File: src/rtl/i2c_txn_arbiter.sv
// i2c_txn_arbiter: shares one i2c_master between NREQ requesters.
// The arbiter picks one requester round-robin and latches its rw/addr/data.
// It then drives m_start for XFER_CYCLES cycles and m_stop for STOP_CYCLES cycles.
// Finally it pulses req_done for the owner on the first IDLE cycle.
//
// state    | meaning
// ---------+---------------------------------------------------------------
// ST_IDLE  | no transaction; round-robin scan offers req_ready to one valid
// ST_START | m_start held high while the transfer timer counts down
// ST_STOP  | m_stop held high while the stop timer counts down
module i2c_txn_arbiter #(
    parameter int NREQ        = 4,
    parameter int XFER_CYCLES = 20,
    parameter int STOP_CYCLES = 5
) (
    input  logic                    clk,
    input  logic                    reset,
    input  logic [NREQ-1:0]         req_valid,
    input  logic [NREQ-1:0]         req_rw,
    input  logic [7*NREQ-1:0]       req_addr,
    input  logic [8*NREQ-1:0]       req_data,
    output logic [NREQ-1:0]         req_ready,
    output logic [NREQ-1:0]         req_done,
    output logic                    busy,
    output logic [$clog2(NREQ)-1:0] grant_id,
    output logic                    m_start,
    output logic                    m_stop,
    output logic                    m_rw,
    output logic [6:0]              m_addr,
    output logic [7:0]              m_data
);

    localparam int IW   = $clog2(NREQ);
    localparam int CMAX = (XFER_CYCLES > STOP_CYCLES) ? XFER_CYCLES : STOP_CYCLES;
    localparam int CW   = (CMAX > 1) ? $clog2(CMAX) : 1;

    // Timer is loaded with N-1 so that the phase lasts N cycles, ending at zero.
    localparam logic [CW-1:0] XFER_LOAD = CW'(XFER_CYCLES - 1);
    localparam logic [CW-1:0] STOP_LOAD = CW'(STOP_CYCLES - 1);

    typedef enum logic [1:0] {
        ST_IDLE  = 2'd0,
        ST_START = 2'd1,
        ST_STOP  = 2'd2
    } state_t;

    state_t          state_q, state_d;
    logic [CW-1:0]   cnt_q, cnt_d;
    logic [IW-1:0]   rr_q, rr_d;
    logic [IW-1:0]   grant_q, grant_d;
    logic [NREQ-1:0] done_q, done_d;
    logic            start_q, start_d;
    logic            stop_q, stop_d;
    logic            rw_q, rw_d;
    logic [6:0]      addr_q, addr_d;
    logic [7:0]      data_q, data_d;

    logic            found;
    logic [IW-1:0]   sel;

    // Round-robin scan: first valid requester at or after the pointer, with wrap.
    always_comb begin
        found = 1'b0;
        sel   = '0;
        for (int k = 0; k < NREQ; k++) begin
            if (!found && req_valid[IW'((int'(rr_q) + k) % NREQ)]) begin
                found = 1'b1;
                sel   = IW'((int'(rr_q) + k) % NREQ);
            end
        end
    end

    // Accept strobe is offered only in IDLE and never while reset is asserted.
    always_comb begin
        req_ready = '0;
        if (state_q == ST_IDLE && !reset && found) begin
            req_ready[sel] = 1'b1;
        end
    end

    // Next-state, timer, payload latch and completion pulse.
    always_comb begin
        state_d = state_q;
        cnt_d   = cnt_q;
        rr_d    = rr_q;
        grant_d = grant_q;
        done_d  = '0;
        start_d = start_q;
        stop_d  = stop_q;
        rw_d    = rw_q;
        addr_d  = addr_q;
        data_d  = data_q;
        case (state_q)
            ST_IDLE: begin
                start_d = 1'b0;
                stop_d  = 1'b0;
                if (found) begin
                    state_d = ST_START;
                    start_d = 1'b1;
                    cnt_d   = XFER_LOAD;
                    rw_d    = req_rw[sel];
                    addr_d  = req_addr[7*sel +: 7];
                    data_d  = req_data[8*sel +: 8];
                    grant_d = sel;
                    rr_d    = IW'((int'(sel) + 1) % NREQ);
                end
            end
            ST_START: begin
                if (cnt_q == '0) begin
                    state_d = ST_STOP;
                    start_d = 1'b0;
                    stop_d  = 1'b1;
                    cnt_d   = STOP_LOAD;
                end else begin
                    cnt_d = cnt_q - CW'(1);
                end
            end
            ST_STOP: begin
                if (cnt_q == '0) begin
                    state_d         = ST_IDLE;
                    stop_d          = 1'b0;
                    done_d[grant_q] = 1'b1;
                end else begin
                    cnt_d = cnt_q - CW'(1);
                end
            end
            default: begin
                state_d = ST_IDLE;
                start_d = 1'b0;
                stop_d  = 1'b0;
            end
        endcase
    end

    // State and registered outputs; reset aborts any transaction and clears the payload.
    always_ff @(posedge clk) begin
        if (reset) begin
            state_q <= ST_IDLE;
            cnt_q   <= '0;
            rr_q    <= '0;
            grant_q <= '0;
            done_q  <= '0;
            start_q <= 1'b0;
            stop_q  <= 1'b0;
            rw_q    <= 1'b0;
            addr_q  <= '0;
            data_q  <= '0;
        end else begin
            state_q <= state_d;
            cnt_q   <= cnt_d;
            rr_q    <= rr_d;
            grant_q <= grant_d;
            done_q  <= done_d;
            start_q <= start_d;
            stop_q  <= stop_d;
            rw_q    <= rw_d;
            addr_q  <= addr_d;
            data_q  <= data_d;
        end
    end

    assign req_done = done_q;
    assign busy     = (state_q != ST_IDLE);
    assign grant_id = grant_q;
    assign m_start  = start_q;
    assign m_stop   = stop_q;
    assign m_rw     = rw_q;
    assign m_addr   = addr_q;
    assign m_data   = data_q;

endmodule

File: config.mk
export PLATFORM = asap7
export DESIGN_NAME = i2c_txn_arbiter
export DESIGN_NICKNAME = d
export VERILOG_FILES = /design/src/rtl/i2c_txn_arbiter.sv
export SDC_FILE = /design/constraint.sdc
export NUM_CORES = 1
export LEC_CHECK = 0
export ABC_AREA = 1
export BUFFER_PORTS_ARGS = -buffer_cell BUFx2_ASAP7_75t_R
export CAP_MARGIN = 20
export CORE_ASPECT_RATIO = 0.75
export CORE_UTILIZATION = 41
export CORNER = WC
export CTS_CLUSTER_DIAMETER = 10
export DETAILED_ROUTE_END_ITERATION = 10
export PLACE_DENSITY = 0.67
export SETUP_SLACK_MARGIN = 2.0
export SKIP_CTS_REPAIR_TIMING = 1
export SLEW_MARGIN = 20
export SYNTH_ARGS = -nofsm -noshare
export SYNTH_HDL_FRONTEND = slang
export SYNTH_SLANG_ARGS = --single-unit
File: constraint.sdc
# times in ps, capacitances in fF
create_clock -name clk -period 827 [get_ports clk]
set_clock_uncertainty 15 [all_clocks]
set_input_delay 41.35 -clock clk [delete_from_list [all_inputs] [get_ports clk]]
set_output_delay 41.35 -clock clk [all_outputs]
set_load 2 [all_outputs]
==> summary.txt, run 1 <==
WORST SETUP PATH
--------------------------------------------------------------------------------------
Required time at the worst-slack endpoint                                       771 ps
Worst r2r dst                                                                m_addr[1]
Type of the setup path with the least slack                               flip-flop to output port
Worst setup path endpoint                                                 req_ready[1]
Worst EP arrival                                                                705 ps
Critical Path End Type                                                     output port
Worst setup path startpoint                                                    rr_q[0]
Crit Path Max Fanout                                                                33
Worst R2R Setup Slack                                                           176 ps
Worst R2R Start                                                                rr_q[0]
Number of cells on the worst reg-to-reg path                                        13
Crit path launch type                                                        flip-flop

LOGIC SYNTHESIS
--------------------------------------------------------------------------------------
Count of synthesis-stage warnings from yosys                                         1
Ys async rst share                                                                   0
Cell taking the most area after synthesis                                 DFFHQNx1_ASAP7_75t_R
Most frequently used flop master after synthesis                          DFFHQNx1_ASAP7_75t_R
Synth Area per Inst                                                        0.111 sq um
Top cell type's share of synthesized area                                        0.237
Post-Syn Nets                                                                      437
Syn Inst Count                                                                     367
Part of the Yosys area used for sequential elements                              0.237
Area of the mapped netlist                                                  40.6 sq um
Number of distinct standard cells referenced by the synthesized netlist             27
Leading cell types by total area after synthesis                          DFFHQNx1_ASAP7_75t_R, NAND2x1_ASAP7_75t_R, AOI21x1_ASAP7_75t_R, NOR2x1_ASAP7_75t_R, OAI21x1_ASAP7_75t_R
FF+latch count, synth                                                               33

FINAL LAYOUT
--------------------------------------------------------------------------------------
Area taken by multi-input logic gates                                       26.3 sq um
Final layout net count                                                             531
Syn-to-layout area delta                                                         22.6%
Final Non-Filler Cells                                                             524
Sequential cell area                                                        9.62 sq um
Antenna Cells                                                                        0
Proportion of layout cells with a drive suffix above 1                           0.303
Count of filler cells inserted in the layout                                       538

MIN PATH
--------------------------------------------------------------------------------------
Startpoint of the worst hold path                                            req_rw[3]
Hold Crit Class                                                           input port to flip-flop

DRT
--------------------------------------------------------------------------------------
Count of routing violations after the opening detailed-route iteration              85
Final routed wire length divided by cell count                                 1.73 um
Vias after detailed routing                                                      3,285
Average vias per placed instance                                                  6.27
Post-route antenna net violation count                                               0
Detailed-routing iteration count for the pre-antenna-repair pass                     2
DR DRC count                                                                         0
Total wire length after detailed routing                                        904 um

GRT
--------------------------------------------------------------------------------------
M3 GRT Util                                                                      0.148
Maximum number of pins on one net before global-route repair                        34
Global Route M4 Usage                                                           0.0292
Top Usage Layer GRT                                                                 M2
Wire length of the first global-routing pass                                   1.46 mm
Number of global-route vias before repair                                        3,245
Total track usage                                                               0.0788
Global route total overflow                                                          0
M2 global-route usage                                                            0.178

STA
--------------------------------------------------------------------------------------
Number of hold violations in the final report                                        0
Maximum operating frequency                                                   1.31 GHz
Final setup viols                                                                    0
Min cycle time layout                                                           762 ps
Period Utilization, post-route                                                   0.921
Final-layout setup total negative slack                                           0 ps
Worst setup slack after layout                                                 65.5 ps
Setup repair after global routing missed its margin                                 no
Count of final max-slew check failures                                               0
Normalized max-slew margin                                                       0.298
Tightest Pin Transition                                                         225 ps

CTS
--------------------------------------------------------------------------------------
# clock sinks                                                                       33
CTS clock-pin slew for the worst setup and hold paths                            33 ps
Number of CTS-inserted buffers                                                       5
Number of H-tree levels                                                              2
Clock latency at the later pin of the worst-skew pair                            80 ps
CTS max path bufs                                                                    2
Cell at the root of the clock tree                                        BUFx4_ASAP7_75t_R
Clock tree from TritonCTS                                                        built

PLACE
--------------------------------------------------------------------------------------
Worst setup timing slack at the placement stage                                 157 ps
Number of cells after detailed placement                                           515
Placer's final routability congestion estimate                                   0.544
DP Wirelength                                                                   760 um
Number of buffer cells added on primary ports                                       98

POWER AND IR DROP
--------------------------------------------------------------------------------------
Reported leakage power                                                          535 nW
Total power draw                                                            0.000392 W
Peak supply drop                                                             0.00279 V
Power per Cell Area                                                       7880 nW/um^2

FLOORPLANNING
--------------------------------------------------------------------------------------
Core Rows                                                                           31
Die Span X                                                                     13.5 um
Starting utilization of the core area                                            0.423
Boundary pin count                                                                  99
Floorplan die area                                                           143 sq um
Floorplan core area                                                         95.8 sq um
Die H                                                                          10.6 um

JOB
--------------------------------------------------------------------------------------
MaxCap Viol Count                                                                    0

OUTCOME
--------------------------------------------------------------------------------------
Run status                                                                   completed

[power breakdown]
part	total, W	internal [W]	switching, W
Clock	0.0000392	0.0000259	0.0000132
Sequential	0.0000706	0.0000615	0.00000904
Combinational	0.000282	0.000103	0.000179
Total	0.000392	0.000190	0.000201
[worst min-delay path by stage]
stage,slack [ps],endpoint,depth (start not counted)
6_report,3,m_rw,4
5_1_grt,3,m_rw,4
4_1_cts,-19,m_data[3],3
3_5_place_dp,71,m_data[3],3
3_3_place_gp,76,m_data[3],3
2_1_floorplan,39,m_start,2
[area by class of cell]
type / count / area share
clock buffer: 8 / 0.0273
inverter: 52 / 0.0472
multi-input combinational: 259 / 0.528
sequential: 33 / 0.193
tap: 62 / 0.0363
timing repair buffer: 110 / 0.167
[logic make-up (layout without fill, tap and decap cells)]
| kind of cell | Yosys count | in the layout | synth area share |
|---|---|---|---|
| buf+inv | 75 | 170 | 0.115 |
| compound gates | 114 | 114 | 0.309 |
| simple gates | 142 | 142 | 0.327 |
| flops | 33 | 33 | 0.237 |
| xor+xnor | 3 | 3 | 0.0119 |
[layer usage]
layer | vias up | share of wire | wire length (um)
M1 | 1359 | - | -
M2 | 1688 | 0.39 | 355
M3 | 169 | 0.45 | 409
M4 | 69 | 0.084 | 76
M5 | 0 | 0.069 | 62
M6 | 0 | 0 | 0
M7 | - | 0 | 0
[per-stage QoR]
stage | area (sq um) | utilization | hold slack, ps
3_3_place_gp | 47.8 | 0.498 | 75.8
6_report | 49.7 | 0.519 | 3.19
3_5_place_dp | 48.3 | 0.504 | 70.6
2_1_floorplan | 40.6 | - | 39.5
5_1_grt | 49.7 | 0.519 | 3.45
4_1_cts | 49.7 | 0.518 | -19.0
[registers in the layout (all words and copies together) (netlist names)]
name,flops
m_data,8
m_addr,7
cnt_q,5
req_done,4
grant_id,2
rr_q,2
state_q,2
m_rw,1
m_start,1
m_stop,1
[critical path, stage by stage, from the launching register on]
cell,delay [ps]
DFFHQNx1_ASAP7_75t_R,125
BUFx6f_ASAP7_75t_R,51
BUFx6f_ASAP7_75t_R,33
INVx6_ASAP7_75t_R,20
NAND2x1_ASAP7_75t_R,23
AOI21x1_ASAP7_75t_R,41
NOR2x2_ASAP7_75t_R,39
NAND2x2_ASAP7_75t_R,29
INVx1_ASAP7_75t_R,19
OAI21x1_ASAP7_75t_R,19
BUFx5_ASAP7_75t_R,74
NOR2x1_ASAP7_75t_R,50
INVx1_ASAP7_75t_R,31
NOR2x1_ASAP7_75t_R,21
BUFx2_ASAP7_75t_R,41
[cells in the mapped netlist (3+ instances only)]
library cell and number:
OA211x2_ASAP7_75t_R 4, OA21x2_ASAP7_75t_R 4, NOR3x1_ASAP7_75t_R 3, OAI21x1_ASAP7_75t_R 22, NAND2x2_ASAP7_75t_R 5, AND5x1_ASAP7_75t_R 4
BUFx3_ASAP7_75t_R 5, NAND2x1_ASAP7_75t_R 80, DFFHQNx1_ASAP7_75t_R 33, NOR2x1_ASAP7_75t_R 35, INVx1_ASAP7_75t_R 51, AOI21x1_ASAP7_75t_R 58
BUFx6f_ASAP7_75t_R 7, BUFx2_ASAP7_75t_R 10, AO21x1_ASAP7_75t_R 25, AND3x1_ASAP7_75t_R 5
[cell usage in the layout (no fill, tap or decap), drive strengths merged, types with 2 or more instances in the layout]
cell type | Yosys | final
AND2 | 2 | 2
AND3 | 5 | 5
AND4 | 2 | 2
AND5 | 4 | 4
AO21 | 25 | 25
AOI21 | 58 | 58
BUF | 23 | 118
DFFHQN | 33 | 33
INV | 52 | 52
NAND2 | 85 | 85
NOR2 | 37 | 37
NOR3 | 3 | 3
OA21 | 4 | 4
OA211 | 4 | 4
OAI21 | 22 | 22
OR3 | 2 | 2
XOR2 | 2 | 2
Note: power is estimated with default switching activity, not from simulation.
==> run 2: changes to the inputs <==
==> constraint.sdc (replaced) <==
# times in ps, capacitances in fF
create_clock -name clk -period 960 [get_ports clk]
set_clock_uncertainty 15 [all_clocks]
set_input_delay 48 -clock clk [delete_from_list [all_inputs] [get_ports clk]]
set_output_delay 48 -clock clk [all_outputs]
set_load 2 [all_outputs]
==> run 2 against run 1 <==
Critical path depth down 1. Routed wire length down 2.0%. Flip-flop and latch count unchanged. Highest routed layer unchanged. First-iteration DRC count down 49%. Largest power group unchanged. Die area unchanged. Setup slack better by 100 ps. Global-route usage down 0.20 points. Non-clock buffer count down 1. Sequential power down 14%. Via count up 0.12%. Power down 17%. Clock-buffer cell count down 1.
==> summary.txt, run 2 (same netlist as run 1, synthesis figures left out) <==
DRT
-------------------------------------------------------------------------------------
Final routed wire length divided by cell count                                1.69 um
Total wire length after detailed routing                                       886 um
Detailed-routing iteration count for the pre-antenna-repair pass                    2
Count of routing violations after the opening detailed-route iteration             43
Vias after detailed routing                                                     3,289
DR DRC count                                                                        0
Average vias per placed instance                                                 6.29
Post-route antenna net violation count                                              0

FINAL LAYOUT
-------------------------------------------------------------------------------------
Sequential cell area                                                       9.62 sq um
Area taken by multi-input logic gates                                      26.3 sq um
Antenna Cells                                                                       0
Count of filler cells inserted in the layout                                      561
Proportion of layout cells with a drive suffix above 1                          0.302
Syn-to-layout area delta                                                        20.9%
Commonest cells after routing, fill and taps aside                       BUFx2_ASAP7_75t_R, NAND2x1_ASAP7_75t_R, AOI21x1_ASAP7_75t_R
Most common library cell in the layout ignoring fill and taps            BUFx2_ASAP7_75t_R
Final layout net count                                                            530
Number of flip-flops under the largest register name                                8

PLACE
-------------------------------------------------------------------------------------
DP Wirelength                                                                  735 um
Placer's final routability congestion estimate                                  0.571
Number of buffer cells added on primary ports                                      98

OUTCOME
-------------------------------------------------------------------------------------
Run status                                                                  completed

POWER AND IR DROP
-------------------------------------------------------------------------------------
Combinational Power Share                                                       0.749
Power per Cell Area                                                      6650 nW/um^2
Clk pwr share                                                                   0.065
Net switching power                                                        0.000174 W
Reported leakage power                                                         519 nW
Power share of the sequential group                                             0.186
Design internal power                                                      0.000152 W
Peak supply drop                                                            0.00223 V
Share of total power consumed by net switching                                  0.533

STA
-------------------------------------------------------------------------------------
Maximum operating frequency                                                  1.27 GHz
Min cycle time layout                                                          790 ps
Count of final max-slew check failures                                              0
Number of hold violations in the final report                                       0
Final setup viols                                                                   0
Normalized max-slew margin                                                      0.299
Period Utilization, post-route                                                  0.822
Setup repair after global routing missed its margin                                no
Tightest Pin Transition                                                        224 ps
Hold WS                                                                       9.92 ps
Final-layout setup total negative slack                                          0 ps

FLOORPLANNING
-------------------------------------------------------------------------------------
Die H                                                                         10.6 um
Starting utilization of the core area                                           0.423
Floorplan core area                                                        95.8 sq um
Floorplan die area                                                          143 sq um
Die Span X                                                                    13.5 um
Core Rows                                                                          31
Boundary pin count                                                                 99

WORST SETUP PATH
-------------------------------------------------------------------------------------
Type of the setup path with the least slack                              flip-flop to output port
Most frequent cell on the critical path                                  NOR2x1_ASAP7_75t_R
Crit Path Max Fanout                                                               19
CP max stage cell                                                        DFFHQNx1_ASAP7_75t_R
Crit path launch type                                                       flip-flop
Required time at the worst-slack endpoint                                      897 ps
Critical Path End Type                                                    output port
Worst R2R Start                                                               rr_q[0]
Longest individual stage delay on the worst path                               124 ps
Worst r2r dst                                                               m_data[4]
Worst EP arrival                                                               727 ps
Number of cells on the worst reg-to-reg path                                       10
Cell breakdown of the critical path                                      BUFx3 > BUFx3 > NAND2x1 > INVx1 > NOR2x1 > NAND2x1 > NOR2x1 > NAND3x1 > NAND2x2 > NOR2x1 > INVx1 > NOR2x1 > BUFx2
Worst R2R Setup Slack                                                          245 ps

JOB
-------------------------------------------------------------------------------------
MaxCap Viol Count                                                                   0

GRT
-------------------------------------------------------------------------------------
Number of global-route vias before repair                                       3,190
Total track usage                                                              0.0768
Wire length of the first global-routing pass                                  1.42 mm
Global route total overflow                                                         0
Maximum number of pins on one net before global-route repair                       31

CTS
-------------------------------------------------------------------------------------
# clock sinks                                                                      33
Number of CTS-inserted buffers                                                      5
Cell at the root of the clock tree                                       BUFx4_ASAP7_75t_R
CTS max path bufs                                                                   2
Number of H-tree levels                                                             2
Clock latency at the later pin of the worst-skew pair                           79 ps
Clock tree from TritonCTS                                                       built
CTS clock-pin slew for the worst setup and hold paths                           33 ps

MIN PATH
-------------------------------------------------------------------------------------
Min-Delay Endpoint                                                          m_addr[0]
Hold Crit Class                                                          input port to flip-flop
Hold path cells                                                                     5
Startpoint of the worst hold path                                         req_addr[7]

==> run 2: cell count changes in the layout (fill, tap and decap cells not counted), sizes merged <==
cell  delta
BUF      -2
INV      +1
==> run 2: metal layers <==
layer	vias to the layer above	routed length, um	global-route usage	share of wire
M2	1658	344	0.175	0.39
M3	201	373	0.135	0.42
M6	0	0	0	0
M1	1357	-	-	-
M5	0	71	0.0358	0.080
M7	-	0	0	0
M4	73	97	0.0326	0.11
==> run 2: worst max-delay path by stage <==
| stage | startpoint | to | slack [ps] |
|---|---|---|---|
| finish | rr_q[0] | req_ready[1] | 170 |
| global route | rr_q[0] | req_ready[1] | 140 |
| CTS | rr_q[0] | req_ready[1] | 150 |
| detailed placement | rr_q[0] | m_data[4] | 220 |
| global placement | rr_q[0] | m_data[4] | 231 |
| floorplan | rr_q[0] | req_ready[0] | 452 |
==> run 2: worst max-delay path: cells and delay by family, from the launching register on <==
kind                   cells  cell delay, ps
AND/OR/NAND/NOR            8             318
flip-flops                 1             124
buffers and inverters      5             199
==> run 2: power by group through the flow <==
stage | sequential (W) | combinational [W] | clock, W
floorplan | 0.0000601 | 0.000221 | 0
global placement | 0.0000635 | 0.000238 | 0
detailed placement | 0.0000635 | 0.000241 | 0
CTS | 0.0000621 | 0.000241 | 0.0000214
global route | 0.0000614 | 0.000258 | 0.0000227
finish | 0.0000606 | 0.000244 | 0.0000212
==> run 2: layout make-up <==
cell class	count	area share
clock buffers	7	0.0143
clock inverters	1	0.00149
inverters	52	0.0479
multi-input cells	259	0.536
flip-flops and latches	33	0.196
well taps	62	0.0369
repair buffers	109	0.167
==> run 2: per-stage QoR <==
step	setup slack, ps	std cells	util	cell area (sq um)	power (W)
after global placement	231	508	0.496	47.5	0.000302
after global routing	140	523	0.512	49.0	0.000342
final	170	523	0.512	49.0	0.000326
after CTS	150	518	0.507	48.6	0.000325
after detailed placement	220	510	0.499	47.8	0.000304
after floorplan	452	367	-	40.6	0.000281
==> run 3: changes to the inputs <==
==> constraint.sdc (replaced) <==
# times in ps, capacitances in fF
create_clock -name clk -period 750 [get_ports clk]
set_clock_uncertainty 15 [all_clocks]
set_input_delay 37.5 -clock clk [delete_from_list [all_inputs] [get_ports clk]]
set_output_delay 37.5 -clock clk [all_outputs]
set_load 2 [all_outputs]
==> run 3 against run 2 <==
The flow now finishes with violations (negative hold slack). Global-route usage is 0.27 points higher. Power grew 27%. Worst hold slack worse by 11 ps. Clock-buffer cell count unchanged. Via count down 1.3%. Largest power group unchanged.
==> summary.txt, run 3 (same netlist as run 1, synthesis figures left out) <==
STA
-------------------------------------------------------------------------------------
Period Utilization, post-route                                                  0.954
Final setup viols                                                                   0
Min cycle time layout                                                          715 ps
Number of hold violations in the final report                                       6
Maximum operating frequency                                                  1.40 GHz
Setup repair after global routing missed its margin                                no
Count of final max-slew check failures                                              0
Hold WS                                                                      -1.47 ps
Tightest Pin Transition                                                        230 ps
Final-layout setup total negative slack                                          0 ps
Normalized max-slew margin                                                      0.281

CTS
-------------------------------------------------------------------------------------
# clock sinks                                                                      33
Clock tree from TritonCTS                                                       built
CTS max path bufs                                                                   2
Number of H-tree levels                                                             2
Cell at the root of the clock tree                                       BUFx4_ASAP7_75t_R
Number of CTS-inserted buffers                                                      5
CTS clock-pin slew for the worst setup and hold paths                           32 ps
Clock latency at the later pin of the worst-skew pair                           78 ps

WORST SETUP PATH
-------------------------------------------------------------------------------------
Crit path buf inv count                                                             6
Worst EP arrival                                                               663 ps
Critical Path End Type                                                    output port
Crit Path Max Fanout                                                               33
Crit path launch type                                                       flip-flop
CP max stage cell                                                        DFFHQNx2_ASAP7_75t_R
Required time at the worst-slack endpoint                                      698 ps
Longest individual stage delay on the worst path                               124 ps
Cell breakdown of the critical path                                      BUFx6f > INVx6 > NAND2x1 > AOI21x1 > NOR2x2 > NAND2x2 > INVx1 > OAI21x1 > BUFx6f > NOR2x1 > INVx1 > NOR2x1 > BUFx2
Kind of cell with the highest combined delay on the critical path        buffers and inverters
Type of the setup path with the least slack                              flip-flop to output port

FINAL LAYOUT
-------------------------------------------------------------------------------------
Proportion of layout cells with a drive suffix above 1                          0.301
Commonest cells after routing, fill and taps aside                       BUFx2_ASAP7_75t_R, NAND2x1_ASAP7_75t_R, AOI21x1_ASAP7_75t_R
Syn-to-layout area delta                                                        20.8%
Number of flip-flops under the largest register name                                8
Most common library cell in the layout ignoring fill and taps            BUFx2_ASAP7_75t_R
Final standard cell area without fillers                                   49.0 sq um
Final Non-Filler Cells                                                            521
Final layout net count                                                            528
Count of filler cells inserted in the layout                                      545
Antenna Cells                                                                       0

DRT
-------------------------------------------------------------------------------------
Total wire length after detailed routing                                       902 um
Count of routing violations after the opening detailed-route iteration             42
Vias after detailed routing                                                     3,247
DR DRC count                                                                        0
Final routed wire length divided by cell count                                1.73 um
Post-route antenna net violation count                                              0
Detailed-routing iteration count for the pre-antenna-repair pass                    2
Average vias per placed instance                                                 6.23

PLACE
-------------------------------------------------------------------------------------
Number of buffer cells added on primary ports                                      98
Placer's final routability congestion estimate                                  0.551
DP Wirelength                                                                  744 um
Placed Instance Area                                                       47.8 sq um
Number of cells after detailed placement                                          510

FLOORPLANNING
-------------------------------------------------------------------------------------
Core Rows                                                                          31
Die Span X                                                                    13.5 um
Starting utilization of the core area                                           0.423
Floorplan core area                                                        95.8 sq um
Boundary pin count                                                                 99
Floorplan die area                                                          143 sq um
Die H                                                                         10.6 um

POWER AND IR DROP
-------------------------------------------------------------------------------------
Reported leakage power                                                         519 nW
Power per Cell Area                                                      8480 nW/um^2
Peak supply drop                                                            0.00244 V

GRT
-------------------------------------------------------------------------------------
Number of global-route vias before repair                                       3,197
Wire length of the first global-routing pass                                  1.46 mm
Maximum number of pins on one net before global-route repair                       34
Global route total overflow                                                         0
Total track usage                                                              0.0795

OUTCOME
-------------------------------------------------------------------------------------
Violations in the final reports                                          negative hold slack
Run status                                                               finished, violations left

MIN PATH
-------------------------------------------------------------------------------------
Hold Crit Class                                                          input port to flip-flop

JOB
-------------------------------------------------------------------------------------
MaxCap Viol Count                                                                   0

[run 3: per-layer routing]
layer,part of all wire,GRT usage,wire length [um]
M6,0,0,0
M3,0.44,0.147,397
M2,0.39,0.182,351
M7,0,0,0
M5,0.080,0.0322,72
M4,0.089,0.0283,80
[run 3: report_power, final]
group | total, W | internal (W) | switching, W
combinational | 0.000311 | 0.000113 | 0.000197
clock | 0.0000268 | 0.0000127 | 0.0000141
sequential | 0.0000780 | 0.0000680 | 0.00000997
total | 0.000416 | 0.000194 | 0.000221
[run 3: cell type report]
cell class | instances | area, sq um | area share
clock buffers | 7 | 0.700 | 0.0143
clock inverters | 1 | 0.0729 | 0.00149
inverters | 52 | 2.35 | 0.0479
multi-input cells | 259 | 26.3 | 0.537
flip-flops and latches | 33 | 9.64 | 0.197
well taps | 62 | 1.81 | 0.0369
repair buffers | 107 | 8.14 | 0.166
[run 3: final timing paths]
| kind | slack (ps) | to | cells after the start | startpoint |
|---|---|---|---|---|
| setup / recovery | 35 | req_ready[1] | 13 | rr_q[0] |
| hold / removal | -1 | m_rw | 4 | req_rw[3] |
| setup reg to reg | 113 | m_data[1] | 13 | rr_q[0] |
| hold reg to reg | 79 | m_start | 2 | m_start |
[run 3: tightest hold or removal path, delay by kind of cell]
kind | cells | cell delay [ps]
buf+inv | 2 | 34
compound gates | 2 | 43
[run 3: through the flow]
stage / setup WS, ps / util / power, W
global placement: 120 / 0.499 / 0.000388
CTS: 15.4 / 0.507 / 0.000416
detailed placement: 105 / 0.499 / 0.000390
floorplan: 243 / - / 0.000360
global route: 7.31 / 0.511 / 0.000436
finish: 34.5 / 0.511 / 0.000416
